<file path="config.mk">
export PLATFORM = asap7
export DESIGN_NAME = fifo_wr_arbiter
export DESIGN_NICKNAME = d
export VERILOG_FILES = /design/src/rtl/fifo_pkg.sv /design/src/rtl/rr_pick.sv /design/src/rtl/fifo_wr_arbiter.sv
export SDC_FILE = /design/constraint.sdc
export NUM_CORES = 1
export LEC_CHECK = 0
export ABC_CLOCK_PERIOD_IN_PS = 820
export BUFFER_PORTS_ARGS = -buffer_cell BUFx2_ASAP7_75t_R
export CORE_MARGIN = 0.75
export CORE_UTILIZATION = 40
export CORNER = WC
export CTS_CLUSTER_DIAMETER = 5
export DETAILED_ROUTE_END_ITERATION = 10
export GPL_TIMING_DRIVEN = 0
export PLACE_DENSITY = 0.77
export SYNTH_ARGS = -nofsm -noshare
export SYNTH_HDL_FRONTEND = slang
export SYNTH_SLANG_ARGS = --single-unit
</file>
<file path="constraint.sdc">
# times in ps, capacitances in fF
create_clock -name I_CLK -period 820 [get_ports I_CLK]
set_input_delay 164 -clock I_CLK [delete_from_list [all_inputs] [get_ports I_CLK]]
set_output_delay 164 -clock I_CLK [all_outputs]
set_load 5 [all_outputs]
</file>
<file path="src/rtl/fifo_pkg.sv">
// Shared definitions for the FIFO write arbiter: FSM encoding, counter width, saturating increment.
package fifo_pkg;

  typedef enum logic {
    ST_IDLE  = 1'b0,
    ST_BURST = 1'b1
  } arb_state_t;

  localparam int BEAT_CNT_W = 16;

  function automatic logic [BEAT_CNT_W-1:0] sat_inc(input logic [BEAT_CNT_W-1:0] v);
    return (&v) ? v : v + 1'b1;
  endfunction

endpackage

</file>
<file path="src/rtl/rr_pick.sv">
// Round-robin search: first set request at or above start, wrapping modulo N_REQ.
// Latency: combinational. Backpressure: none, pure function of inputs.
module rr_pick #(
  parameter int N_REQ = 4,
  parameter int IW    = $clog2(N_REQ)
) (
  input  logic [N_REQ-1:0] req,
  input  logic [IW-1:0]    start,
  output logic             vld,
  output logic [IW-1:0]    idx
);

  int k;

  // Walk offsets from farthest to nearest so the nearest match wins.
  always_comb begin
    vld = 1'b0;
    idx = '0;
    k   = 0;
    for (int i = N_REQ - 1; i >= 0; i--) begin
      k = int'(start) + i;
      if (k >= N_REQ) k = k - N_REQ;
      if (req[k]) begin
        vld = 1'b1;
        idx = IW'(k);
      end
    end
  end

endmodule

</file>
<file path="src/rtl/fifo_wr_arbiter.sv">
// Burst round-robin arbiter sharing one FIFO write port; optional per-requester stats (FIFO_WR_ARB_STATS_EN).
// Latency: grant combinational, O_WE/O_DOUT one cycle after the accepted beat.
// Backpressure: no grant while FIFO full, or almost full with a write still in flight.
module fifo_wr_arbiter
  import fifo_pkg::*;
#(
  parameter int WIDTH     = 8,
  parameter int N_REQ     = 4,
  parameter int MAX_BURST = 4
) (
  input  logic                        I_CLK,
  input  logic                        I_RESET,
  input  logic [N_REQ-1:0]            I_REQ,
  input  logic [N_REQ*WIDTH-1:0]      I_DIN,
  output logic [N_REQ-1:0]            O_GNT,
  input  logic                        I_FULL,
  input  logic                        I_AFULL,
  output logic                        O_WE,
  output logic [WIDTH-1:0]            O_DOUT,
  output logic [$clog2(N_REQ)-1:0]    O_OWNER,
  output logic                        O_BUSY,
  output logic [N_REQ*BEAT_CNT_W-1:0] O_BEATS
);

  localparam int IW = $clog2(N_REQ);
  localparam int CW = $clog2(MAX_BURST + 1);

  arb_state_t    state_q;
  logic [IW-1:0] owner_q;
  logic [IW-1:0] rr_ptr_q;
  logic [CW-1:0] beats_q;

  logic          space;
  logic          cand_vld;
  logic [IW-1:0] cand_idx;
  logic [IW-1:0] xfer_idx;
  logic          xfer;

  function automatic logic [IW-1:0] next_idx(input logic [IW-1:0] i);
    return (int'(i) == N_REQ - 1) ? '0 : i + 1'b1;
  endfunction

  rr_pick #(.N_REQ(N_REQ), .IW(IW)) u_rr_pick (
    .req   (I_REQ),
    .start (rr_ptr_q),
    .vld   (cand_vld),
    .idx   (cand_idx)
  );

  // A write registered this cycle still lands, so almost-full must already block.
  assign space    = !I_FULL && !(O_WE && I_AFULL);
  assign xfer_idx = (state_q == ST_IDLE) ? cand_idx : owner_q;
  assign xfer     = |(O_GNT & I_REQ);

  always_comb begin
    O_GNT = '0;
    if (!I_RESET && space) begin
      if (state_q == ST_IDLE) begin
        if (cand_vld) O_GNT[cand_idx] = 1'b1;
      end else begin
        O_GNT[owner_q] = I_REQ[owner_q];
      end
    end
  end

  always_ff @(posedge I_CLK) begin
    if (I_RESET) begin
      state_q  <= ST_IDLE;
      owner_q  <= '0;
      rr_ptr_q <= '0;
      beats_q  <= '0;
      O_WE     <= 1'b0;
      O_DOUT   <= '0;
    end else begin
      O_WE <= xfer;
      if (xfer) O_DOUT <= I_DIN[int'(xfer_idx)*WIDTH +: WIDTH];
      case (state_q)
        ST_IDLE: begin
          if (xfer) begin
            owner_q <= cand_idx;
            beats_q <= CW'(1);
            if (MAX_BURST == 1) rr_ptr_q <= next_idx(cand_idx);
            else                state_q  <= ST_BURST;
          end
        end
        ST_BURST: begin
          if (!I_REQ[owner_q]) begin
            state_q  <= ST_IDLE;
            rr_ptr_q <= next_idx(owner_q);
          end else if (xfer) begin
            beats_q <= beats_q + 1'b1;
            if (beats_q == CW'(MAX_BURST - 1)) begin
              state_q  <= ST_IDLE;
              rr_ptr_q <= next_idx(owner_q);
            end
          end
        end
        default: state_q <= ST_IDLE;
      endcase
    end
  end

  assign O_OWNER = owner_q;
  assign O_BUSY  = (state_q == ST_BURST);

`ifdef FIFO_WR_ARB_STATS_EN
  logic [BEAT_CNT_W-1:0] beat_cnt_q [N_REQ];

  always_ff @(posedge I_CLK) begin
    if (I_RESET) begin
      for (int i = 0; i < N_REQ; i++) beat_cnt_q[i] <= '0;
    end else if (xfer) begin
      beat_cnt_q[xfer_idx] <= sat_inc(beat_cnt_q[xfer_idx]);
    end
  end

  for (genvar g = 0; g < N_REQ; g++) begin : g_beats
    assign O_BEATS[g*BEAT_CNT_W +: BEAT_CNT_W] = beat_cnt_q[g];
  end
`else
  assign O_BEATS = '0;
`endif

endmodule

</file>
==> impl_metrics.csv, run 1 <==
group,metric,value,unit
outcome,outcome,"finished, final reports clean",
cts,h-tree-depth,1,
floorplan,dieHeight,9.70,um
timing,setup_violations,0,
cells_and_area,nFillCells,405,
cts,cts_setup_buffers,0,
synth,synth_xor_area_frac,0.00597,
hold_path,hold_end,"beats_q[0]",
cts,clk_pin_slew,47,ps
setup_path,reg2reg_slack,300,ps
cts,cts_tree,"built",
synth,synthCells,259,
setup_path,r2r-end,"beats_q[1]",
setup_path,r2r_start,"rr_ptr_q[1]",
hold_path,hold_depth,2,
timing,tightest_slew,118,ps
floorplan,rows,30,
setup_path,worstSetupEndpointType,"primary output",
grt,grt_pass1_wl,940,um
cts,cts.sinks,17,
timing,max_freq,1480,MHz
detailed_routing,vias,2372,
synth,ys.warnings.count,1,
cts,clockBufferDepth,2,
power,vdd_drop_max,0.804,mV
cts,clk_latency,67,ps
power,switching_power,0.0507,mW
floorplan,ioPinCount,120,
setup_path,worstPathRequired,656,ps
hold_path,holdCritPathClass,"register to register",
synth,synth_fa_ha_area_frac,0,
power,swShare,0.406,
timing,slew_headroom,0.631,
setup_path,cp-start-kind,"primary input",
detailed_routing,remaining_drc_errors,0,
floorplan,core,66.0,sq um
synth,async_flop_share,0,
cells_and_area,diodes,0,
synth,synth_comb_area_leader,"compound AO/OA/AOI/OAI gates",
setup_path,crit_arrival,510,ps
grt,grt_pass1_vias,2261,
floorplan,dieArea,94.1,sq um
detailed_routing,drt_first_iter_violations,27,
timing,finClkSkew,6.44,ps
synth,synth-compound-area-share,0.287,
cells_and_area,layout_common_cells,"BUFx2 (130), TIELOx1 (64), OA21x2 (24)",
cells_and_area,final_common_cell,"BUFx2",
cts,cts_resized,0,
cells_and_area,finish.utilization,0.540,
detailed_routing,drt_pass1_iterations,4,
synth,seq_area_frac_synth,0.184,
detailed_routing,wirelength,579,um
place,place_area,35.3,sq um
timing,fin_crit,674,ps
cts,cts-root-buf,"BUFx2",
detailed_routing,routed.top_layer,"M5",
cells_and_area,final_cell_area,35.7,sq um
synth,syn_avg_cell_area,0.104,sq um
timing,rsz0062_at_grt,"false",
floorplan,die_x,9.70,um
grt,grt_usage,0.0739,
place,gp_congestion,0.513,
timing,hold_viol,0,
power,cell_internal_pwr,0.0738,mW
detailed_routing,ant_nets,0,
cells_and_area,drive_gt1_frac,0.567,
power,clockPowerShare,0.103,
place,io_buffers,53,
setup_path,cp_max_fo,10,
cts,cts_buffers,3,
synth,ys_types,33,
power,p_leak,522,nW
setup_path,reg2regPathDepth,9,
detailed_routing,m4_length,66,um
timing,slew_viol_final,0,
detailed_routing,dr_wl_m3,251,um
place,post-dp-hpwl,499,um
timing,hold-worst-slack,113,ps
setup_path,crit_type,"primary input to primary output",
power,pwr-share-comb,0.662,
timing,fin_setup_tns,0,ps
cts,postCtsHoldBufs,0,
grt,grt_start_max_net_pins,11,
cells_and_area,fin_nets,420,
hold_path,worstHoldStart,"beats_q[0]",
flow_run,maxCapViolCount,0,
power,p_seq_frac,0.235,
grt,grt-ovfl-total,0,
place,dp_slack,149,ps
power,power_density,3500,nW/um^2
power,power,0.125,mW
detailed_routing,m2_length,217,um
synth,ys.flop_type,"DFFHQNx1",
detailed_routing,wire_per_inst,1.32,um
synth,synth-simple-area-share,0.238,
timing,timing.final.ws_setup,146,ps
synth,ys_seq_elements,17,
timing,fin_crit_sh,0.822,
synth,syn_area,26.9,sq um
place,dp_cells,435,
detailed_routing,viasPerCell,5.40,
cells_and_area,syn_to_final_growth,32.7,%
cells_and_area,final_cells,439,
floorplan,start_util,0.407,
[worst max-delay path, cell delays in order]
cell and delay, ps:
BUFx2 31, INVx1 31, OA211x2 68, OA211x2 60, BUFx6f 36, AO32x1 45
AND2x2 30, BUFx2 42
[state kept, by name, indices dropped and copies added, names as in the netlist]
signal    count
O_DOUT        8
rr_ptr_q      2
O_BUSY        1
O_WE          1
O_OWNER       2
beats_q       3
[synth_stat cells, drive strengths merged, types with 4 or more instances]
library cell	instances	share of area
OR3	10	0.033
OA211	16	0.069
BUF	81	0.24
OA21	24	0.091
NOR2	8	0.026
OR2	4	0.013
DFFHQN	17	0.18
AND3	5	0.016
OR5	8	0.038
AO21	13	0.042
INV	23	0.039
NAND2	5	0.018
AND2	23	0.075
[layout make-up]
type | instances | area (sq um) | share of cell area
multi-input combinational | 137 | 14.3 | 0.400
buffer | 81 | 6.56 | 0.184
sequential | 17 | 4.96 | 0.139
timing repair buffer | 53 | 3.86 | 0.108
tie | 64 | 2.80 | 0.0785
tap | 60 | 1.75 | 0.0490
inverter | 23 | 1.05 | 0.0294
clock buffer | 4 | 0.423 | 0.0119
[per-layer routing]
metal  global-route usage  up-vias
M1                      -      998
M2                  0.158     1116
M3                  0.137      195
M4                 0.0249       63
M5                 0.0424        0
M6                      0        0
M7                      0        -
[kinds of logic after synthesis]
group           Yosys count
other cells               1
compound gates           69
xor+xnor                  1
buf+inv                 104
simple gates             67
flops                    17
[worst max-delay path by stage]
stage | endpoint | depth (start not counted) | slack (ps) | from
final | O_GNT[3] | 8 | 146 | I_REQ[1]
after global routing | O_GNT[2] | 8 | 135 | I_REQ[1]
after CTS | O_GNT[3] | 8 | 148 | I_REQ[1]
after detailed placement | O_GNT[3] | 8 | 149 | I_REQ[1]
after global placement | O_GNT[3] | 8 | 149 | I_REQ[1]
after floorplan | O_GNT[3] | 6 | 224 | I_REQ[2]
[power by group through the flow]
stage	clock network (mW)	logic, mW	registers, mW
after detailed placement	0	0.0826	0.0301
after CTS	0.0130	0.0825	0.0293
after global placement	0	0.0820	0.0302
after floorplan	0	0.0712	0.0297
after global routing	0.0134	0.0865	0.0296
final	0.0129	0.0827	0.0293
Power figures use the tool's default switching activity.
==> inputs of run 2 (changes only) <==
ABC_AREA = 1   (was default)
ABC_CLOCK_PERIOD_IN_PS = 700   (was 820)
PLACE_DENSITY = 0.75   (was 0.77)
clock period = 700 ps   (was 820 ps; I/O delays follow)
==> run 2 against run 1 <==
  * Clock skew up 0.063 ps
  * Die area rose by 9.1%
  * Sequential power grew 37%
  * Flip-flop and latch count unchanged
  * Final area rose by 8.7%
  * First-iteration DRC count shrank 44%
  * Synthesized cell count up 15%
  * Power rose by 110%
  * Count of clock-buffer cells in the layout stayed put
  * Via count is 1.1% lower
  * Critical path depth increased by 3
  * Sequential share of layout area shrank 1.1 points
  * Largest power group unchanged
==> impl_metrics.csv, run 2 <==
group,metric,value,unit
outcome,outcome,"finished, final reports clean",
detailed_routing,viasPerCell,4.88,
floorplan,dieHeight,10.1,um
synth,synth_most_common_cell,"BUFx2",
detailed_routing,remaining_drc_errors,0,
setup_path,crit_type,"register to primary output",
synth,yosysTopAreaCellShare,0.169,
setup_path,critPathMostFrequentCell,"NOR2x1",
grt,grt_pass1_wl,934,um
cells_and_area,multiInputGateArea,16.7,sq um
timing,slew_viol_final,0,
timing,fin_crit,668,ps
cells_and_area,final_common_cell,"BUFx2",
setup_path,cpLargestDelayFamily,"simple AND/OR/NAND/NOR gates",
power,pwr-share-comb,0.790,
timing,rsz0062_at_grt,"false",
detailed_routing,vias,2346,
cts,clk_pin_slew,48,ps
synth,ys_seq_elements,17,
timing,fin_crit_sh,0.954,
floorplan,core,71.9,sq um
power,swShare,0.501,
setup_path,cp-start-kind,"register",
detailed_routing,wire_per_inst,1.17,um
setup_path,crit_start,"rr_ptr_q[0]",
cells_and_area,reg_top3,"O_DOUT x8, beats_q x3",
setup_path,cp_max_fo,4,
flow_run,maxCapViolCount,0,
floorplan,die_x,10.1,um
cts,cts-root-buf,"BUFx2",
cts,cts_resized,0,
timing,setup_violations,0,
synth,synth.area.top_cells,"BUFx2 (17%), DFFHQNx1 (17%), NOR2x1 (11%)",
detailed_routing,wirelength,564,um
power,switching_power,0.132,mW
synth,syn_avg_cell_area,0.100,sq um
synth,synthCells,297,
cells_and_area,nFillCells,449,
cts,cts_tree,"built",
setup_path,crit_arrival,528,ps
setup_path,cpMaxStageDelayCell,"DFFHQNx1",
setup_path,critical_path.max_stage_delay,113,ps
detailed_routing,drt_pass1_iterations,3,
power,cell_internal_pwr,0.131,mW
detailed_routing,ant_nets,0,
place,post-dp-hpwl,511,um
power,power_density,6790,nW/um^2
floorplan,ioPinCount,120,
cts,cts.sinks,17,
synth,syn_area,29.8,sq um
synth,synth_area_leader_cell,"BUFx2",
synth,ys.flop_type,"DFFHQNx1",
timing,tightest_slew,112,ps
cells_and_area,finish.utilization,0.540,
synth,async_flop_share,0,
grt,grt_usage,0.0691,
setup_path,worstSetupEndpointType,"primary output",
grt,grt_pass1_vias,2308,
power,clockPowerShare,0.058,
timing,finClkSkew,6.51,ps
setup_path,r2r_start,"rr_ptr_q[0]",
cts,h-tree-depth,1,
timing,slew_headroom,0.651,
cells_and_area,register_area,4.96,sq um
floorplan,dieArea,103,sq um
power,vdd_drop_max,1.92,mV
place,io_buffers,55,
setup_path,path_cells,"NAND2x1 -> INVx1 -> OAI21x1 -> INVx1 -> NOR2x1 -> OAI21x1 -> NOR2x1 -> NOR2x2 -> AOI21x1 -> NOR2x1 -> BUFx2",
synth,seq_area_frac_synth,0.166,
timing,fin_setup_tns,0,ps
synth,ys_types,28,
cells_and_area,layout_common_cells,"BUFx2 (127), TIELOx1 (64), NOR2x1 (39)",
cells_and_area,fin_nets,460,
setup_path,worstPathRequired,560,ps
cts,cts_setup_buffers,0,
synth,ys.warnings.count,1,
detailed_routing,drt_first_iter_violations,15,
cells_and_area,regMostFlops,"O_DOUT",
cells_and_area,drive_gt1_frac,0.437,
synth,synthTopCellsByCount,"BUFx2 (69), NOR2x1 (39), INVx1 (38), AO21x1 (20), OA21x2 (20)",
hold_path,worstHoldStart,"I_RESET",
cells_and_area,diodes,0,
hold_path,holdCritPathClass,"primary input to register",
setup_path,crit_buf_inv,3,
place,gp_congestion,0.551,
floorplan,start_util,0.414,
timing,hold_viol,0,
power,p_leak,532,nW
cts,clockBufferDepth,2,
grt,grt-ovfl-total,0,
timing,max_freq,1500,MHz
cts,cts_buffers,3,
cts,clk_latency,66,ps
power,p_seq_frac,0.152,
cells_and_area,syn_to_final_growth,30.2,%
cts,postCtsHoldBufs,0,
cells_and_area,largest_register_ffs,8,
grt,grt_start_max_net_pins,11,
floorplan,rows,31,
==> run 2: changes by cell type after synthesis, sizes merged, moves of 10 or more <==
cell   previous run  this run
OA211            16         1
OAI21             3        16
AND2             23        12
AOI21             2        12
NOR2              8        46
NAND2             5        16
INV              23        44
==> run 2: cell type report <==
| type | instances | area share |
|---|---|---|
| tap | 62 | 0.0466 |
| inverter | 44 | 0.0523 |
| tie | 64 | 0.0722 |
| multi-input combinational | 161 | 0.430 |
| sequential | 17 | 0.128 |
| timing repair buffer | 55 | 0.103 |
| buffer | 74 | 0.157 |
| clock buffer | 4 | 0.0109 |
==> run 2: through the flow <==
stage | instance area [sq um] | total power [mW] | instances | setup WS (ps) | hold WS, ps
after floorplan | 32.5 | 0.225 | 360 | 115 | 93.1
after detailed placement | 38.4 | 0.250 | 477 | 38.8 | 97.1
after global placement | 38.4 | 0.248 | 477 | 39.2 | 95.0
after CTS | 38.8 | 0.265 | 481 | 24.8 | 81.5
final | 38.8 | 0.263 | 481 | 32.0 | 82.8
after global routing | 38.8 | 0.276 | 481 | 0.887 | 78.8
==> run 2: kinds of logic (layout without fill, tap and decap cells) <==
family          after synthesis  in the layout  synth area share
flops                        17             17             0.166
other cells                   1             64           0.00147
simple gates                 80             80             0.257
buf+inv                     118            177             0.272
compound gates               78             78             0.286
xor+xnor                      3              3            0.0171
==> run 2: worst paths after layout <==
kind / depth (start not counted) / slack [ps] / endpoint
worst max-delay path: 11 / 32 / O_GNT[0]
worst min-delay path: 2 / 83 / O_BUSY
worst max register to register: 14 / 94 / O_OWNER[0]
worst min register to register: 2 / 96 / beats_q[2]
==> run 2: power by group through the flow <==
stage	combinational, mW	sequential (mW)	clock [mW]
final	0.208	0.0401	0.0152
after global routing	0.220	0.0405	0.0163
after CTS	0.209	0.0402	0.0156
after detailed placement	0.208	0.0413	0
after global placement	0.207	0.0412	0
after floorplan	0.184	0.0409	0
==> run 2: metal layers <==
metal / vias up / global-route usage / routed length, um
M1: 1042 / - / -
M2: 1093 / 0.139 / 205
M3: 156 / 0.127 / 235
M4: 55 / 0.0414 / 79
M5: 0 / 0.0322 / 43
M6: 0 / 0 / 0
M7: - / 0 / 0
==> inputs of run 3 (changes only) <==
CORE_MARGIN = 2.5   (was 0.75)
GPL_TIMING_DRIVEN = default   (was 0)
==> run 3 against run 2 <==
  * Final cell count shrank 14%
  * Die area grew 81%
  * Sequential share of layout area grew 2.3 points
  * Largest power group unchanged
  * Final area shrank 15%
  * Critical path type unchanged
  * Routed wire length grew 33%
  * Combinational power shrank 9%
  * Via count shrank 7.3%
==> impl_metrics.csv, run 3 (synthesis results as in run 2) <==
group,metric,value,unit
outcome,outcome,"finished, final reports clean",
setup_path,worstPathRequired,560,ps
setup_path,r2r-end,"O_DOUT[7]",
flow_run,maxCapViolCount,0,
setup_path,cp-start-kind,"register",
timing,max_freq,1490,MHz
grt,grt-ovfl-total,0,
cts,clockBufferDepth,2,
cells_and_area,reg_top3,"O_DOUT x8, beats_q x3",
cells_and_area,fin_nets,392,
detailed_routing,m2_length,218,um
detailed_routing,wire_per_inst,1.81,um
setup_path,worstSetupEndpointType,"primary output",
timing,finClkSkew,6.35,ps
power,swShare,0.528,
detailed_routing,wirelength,749,um
cells_and_area,syn_to_final_growth,11.0,%
cells_and_area,diodes,0,
detailed_routing,m4_length,156,um
timing,fin_crit_sh,0.961,
cts,cts_buffers,3,
timing,rsz0062_at_grt,"false",
floorplan,dieArea,186,sq um
setup_path,cp_max_fo,6,
hold_path,holdCritPathClass,"primary input to register",
cells_and_area,drive_gt1_frac,0.330,
cts,clk_pin_slew,46,ps
detailed_routing,remaining_drc_errors,0,
setup_path,crit_start,"rr_ptr_q[0]",
detailed_routing,drt_first_iter_violations,33,
place,gp_congestion,0.554,
setup_path,reg2regPathDepth,13,
timing,slew_viol_final,0,
floorplan,die_x,13.6,um
timing,slew_headroom,0.543,
power,cell_internal_pwr,0.114,mW
power,clockPowerShare,0.046,
place,post-dp-hpwl,691,um
setup_path,crit_arrival,533,ps
cells_and_area,layout_common_cells,"TIELOx1 (64), BUFx2 (64), NOR2x1 (39)",
detailed_routing,ant_nets,0,
floorplan,rows,31,
setup_path,reg2reg_slack,91,ps
timing,fin_crit,673,ps
cells_and_area,final_cell_area,33.1,sq um
place,place_area,32.6,sq um
cts,cts_tree,"built",
floorplan,ioPinCount,120,
setup_path,crit_type,"register to primary output",
power,switching_power,0.128,mW
detailed_routing,viasPerCell,5.27,
power,power_density,7350,nW/um^2
cts,postCtsHoldBufs,0,
place,io_buffers,55,
timing,fin_setup_tns,0,ps
power,vdd_drop_max,2.18,mV
floorplan,start_util,0.414,
grt,grt_pass1_wl,1130,um
setup_path,cp-endpoint,"O_GNT[1]",
timing,hold_viol,0,
detailed_routing,dr_wl_m3,312,um
power,power,0.243,mW
grt,grt_usage,0.0473,
power,p_leak,359,nW
grt,grt_start_max_net_pins,33,
detailed_routing,vias,2175,
place,dp_slack,52.5,ps
floorplan,core,71.9,sq um
timing,timing.final.ws_setup,27.5,ps
detailed_routing,routed.top_layer,"M5",
timing,tightest_slew,146,ps
timing,setup_violations,0,
cts,clk_latency,65,ps
detailed_routing,drt_pass1_iterations,3,
cells_and_area,largest_register_ffs,8,
cts,cts-root-buf,"BUFx2",
power,pwr-share-comb,0.777,
grt,grt_pass1_vias,2178,
cts,cts.sinks,17,
cells_and_area,regMostFlops,"O_DOUT",
cts,h-tree-depth,1,
floorplan,dieHeight,13.6,um
setup_path,r2r_start,"rr_ptr_q[0]",
power,p_seq_frac,0.177,
[run 3: final cells by class]
class / count / area [sq um]
clock buffer: 4 / 0.292
timing repair buffer: 61 / 4.49
multi-input combinational: 161 / 16.7
sequential: 17 / 4.97
tap: 62 / 1.81
fill: 419 / 38.8
tie: 64 / 2.80
inverter: 44 / 2.03
[run 3: stage by stage]
stage,hold slack [ps],std cells,utilization
3_5_place_dp,97.8,407,0.454
6_report,87.1,413,0.460
2_1_floorplan,93.1,360,-
4_1_cts,87.4,411,0.458
5_1_grt,85.4,413,0.460
3_3_place_gp,95.4,407,0.454
[run 3: worst min path at each step]
| stage | from | endpoint | slack [ps] | cells after the start |
|---|---|---|---|---|
| global route | I_RESET | O_BUSY | 85 | 2 |
| finish | I_RESET | O_BUSY | 87 | 2 |
| global placement | beats_q[2] | beats_q[2] | 95 | 2 |
| floorplan | beats_q[2] | beats_q[2] | 93 | 2 |
| detailed placement | beats_q[2] | beats_q[2] | 98 | 2 |
| CTS | I_RESET | O_BUSY | 87 | 2 |
[run 3: per-layer routing]
layer / vias up / global-route usage
M1: 906 / -
M2: 1039 / 0.0804
M3: 170 / 0.0861
M4: 60 / 0.0485
M5: 0 / 0.0194
M6: 0 / 0
M7: - / 0
[run 3: power by group through the flow]
stage	registers, mW	logic, mW	clock network, mW
4_1_cts	0.0436	0.188	0.0113
2_1_floorplan	0.0409	0.184	0
5_1_grt	0.0436	0.201	0.0121
3_5_place_dp	0.0446	0.188	0
6_report	0.0429	0.189	0.0112
3_3_place_gp	0.0446	0.186	0
[run 3: critical path: stages (launching register included)]
cell	delay (ps)
DFFHQNx2	119
BUFx2	55
AND2x4	38
NOR2x2	22
NOR2x2	20
NOR2x1	23
OAI21x1	25
AOI21x1	48
NOR2x1	34
OAI21x1	22
INVx1	17
BUFx2	43
[run 3: repair_timing]
item                                    4_1_cts  5_1_grt
pin swaps                                     0        0
setup buffers                                 0        2
gates cloned                                  0        0
endpoints found under the setup margin        4        4
resized for setup                             1        0
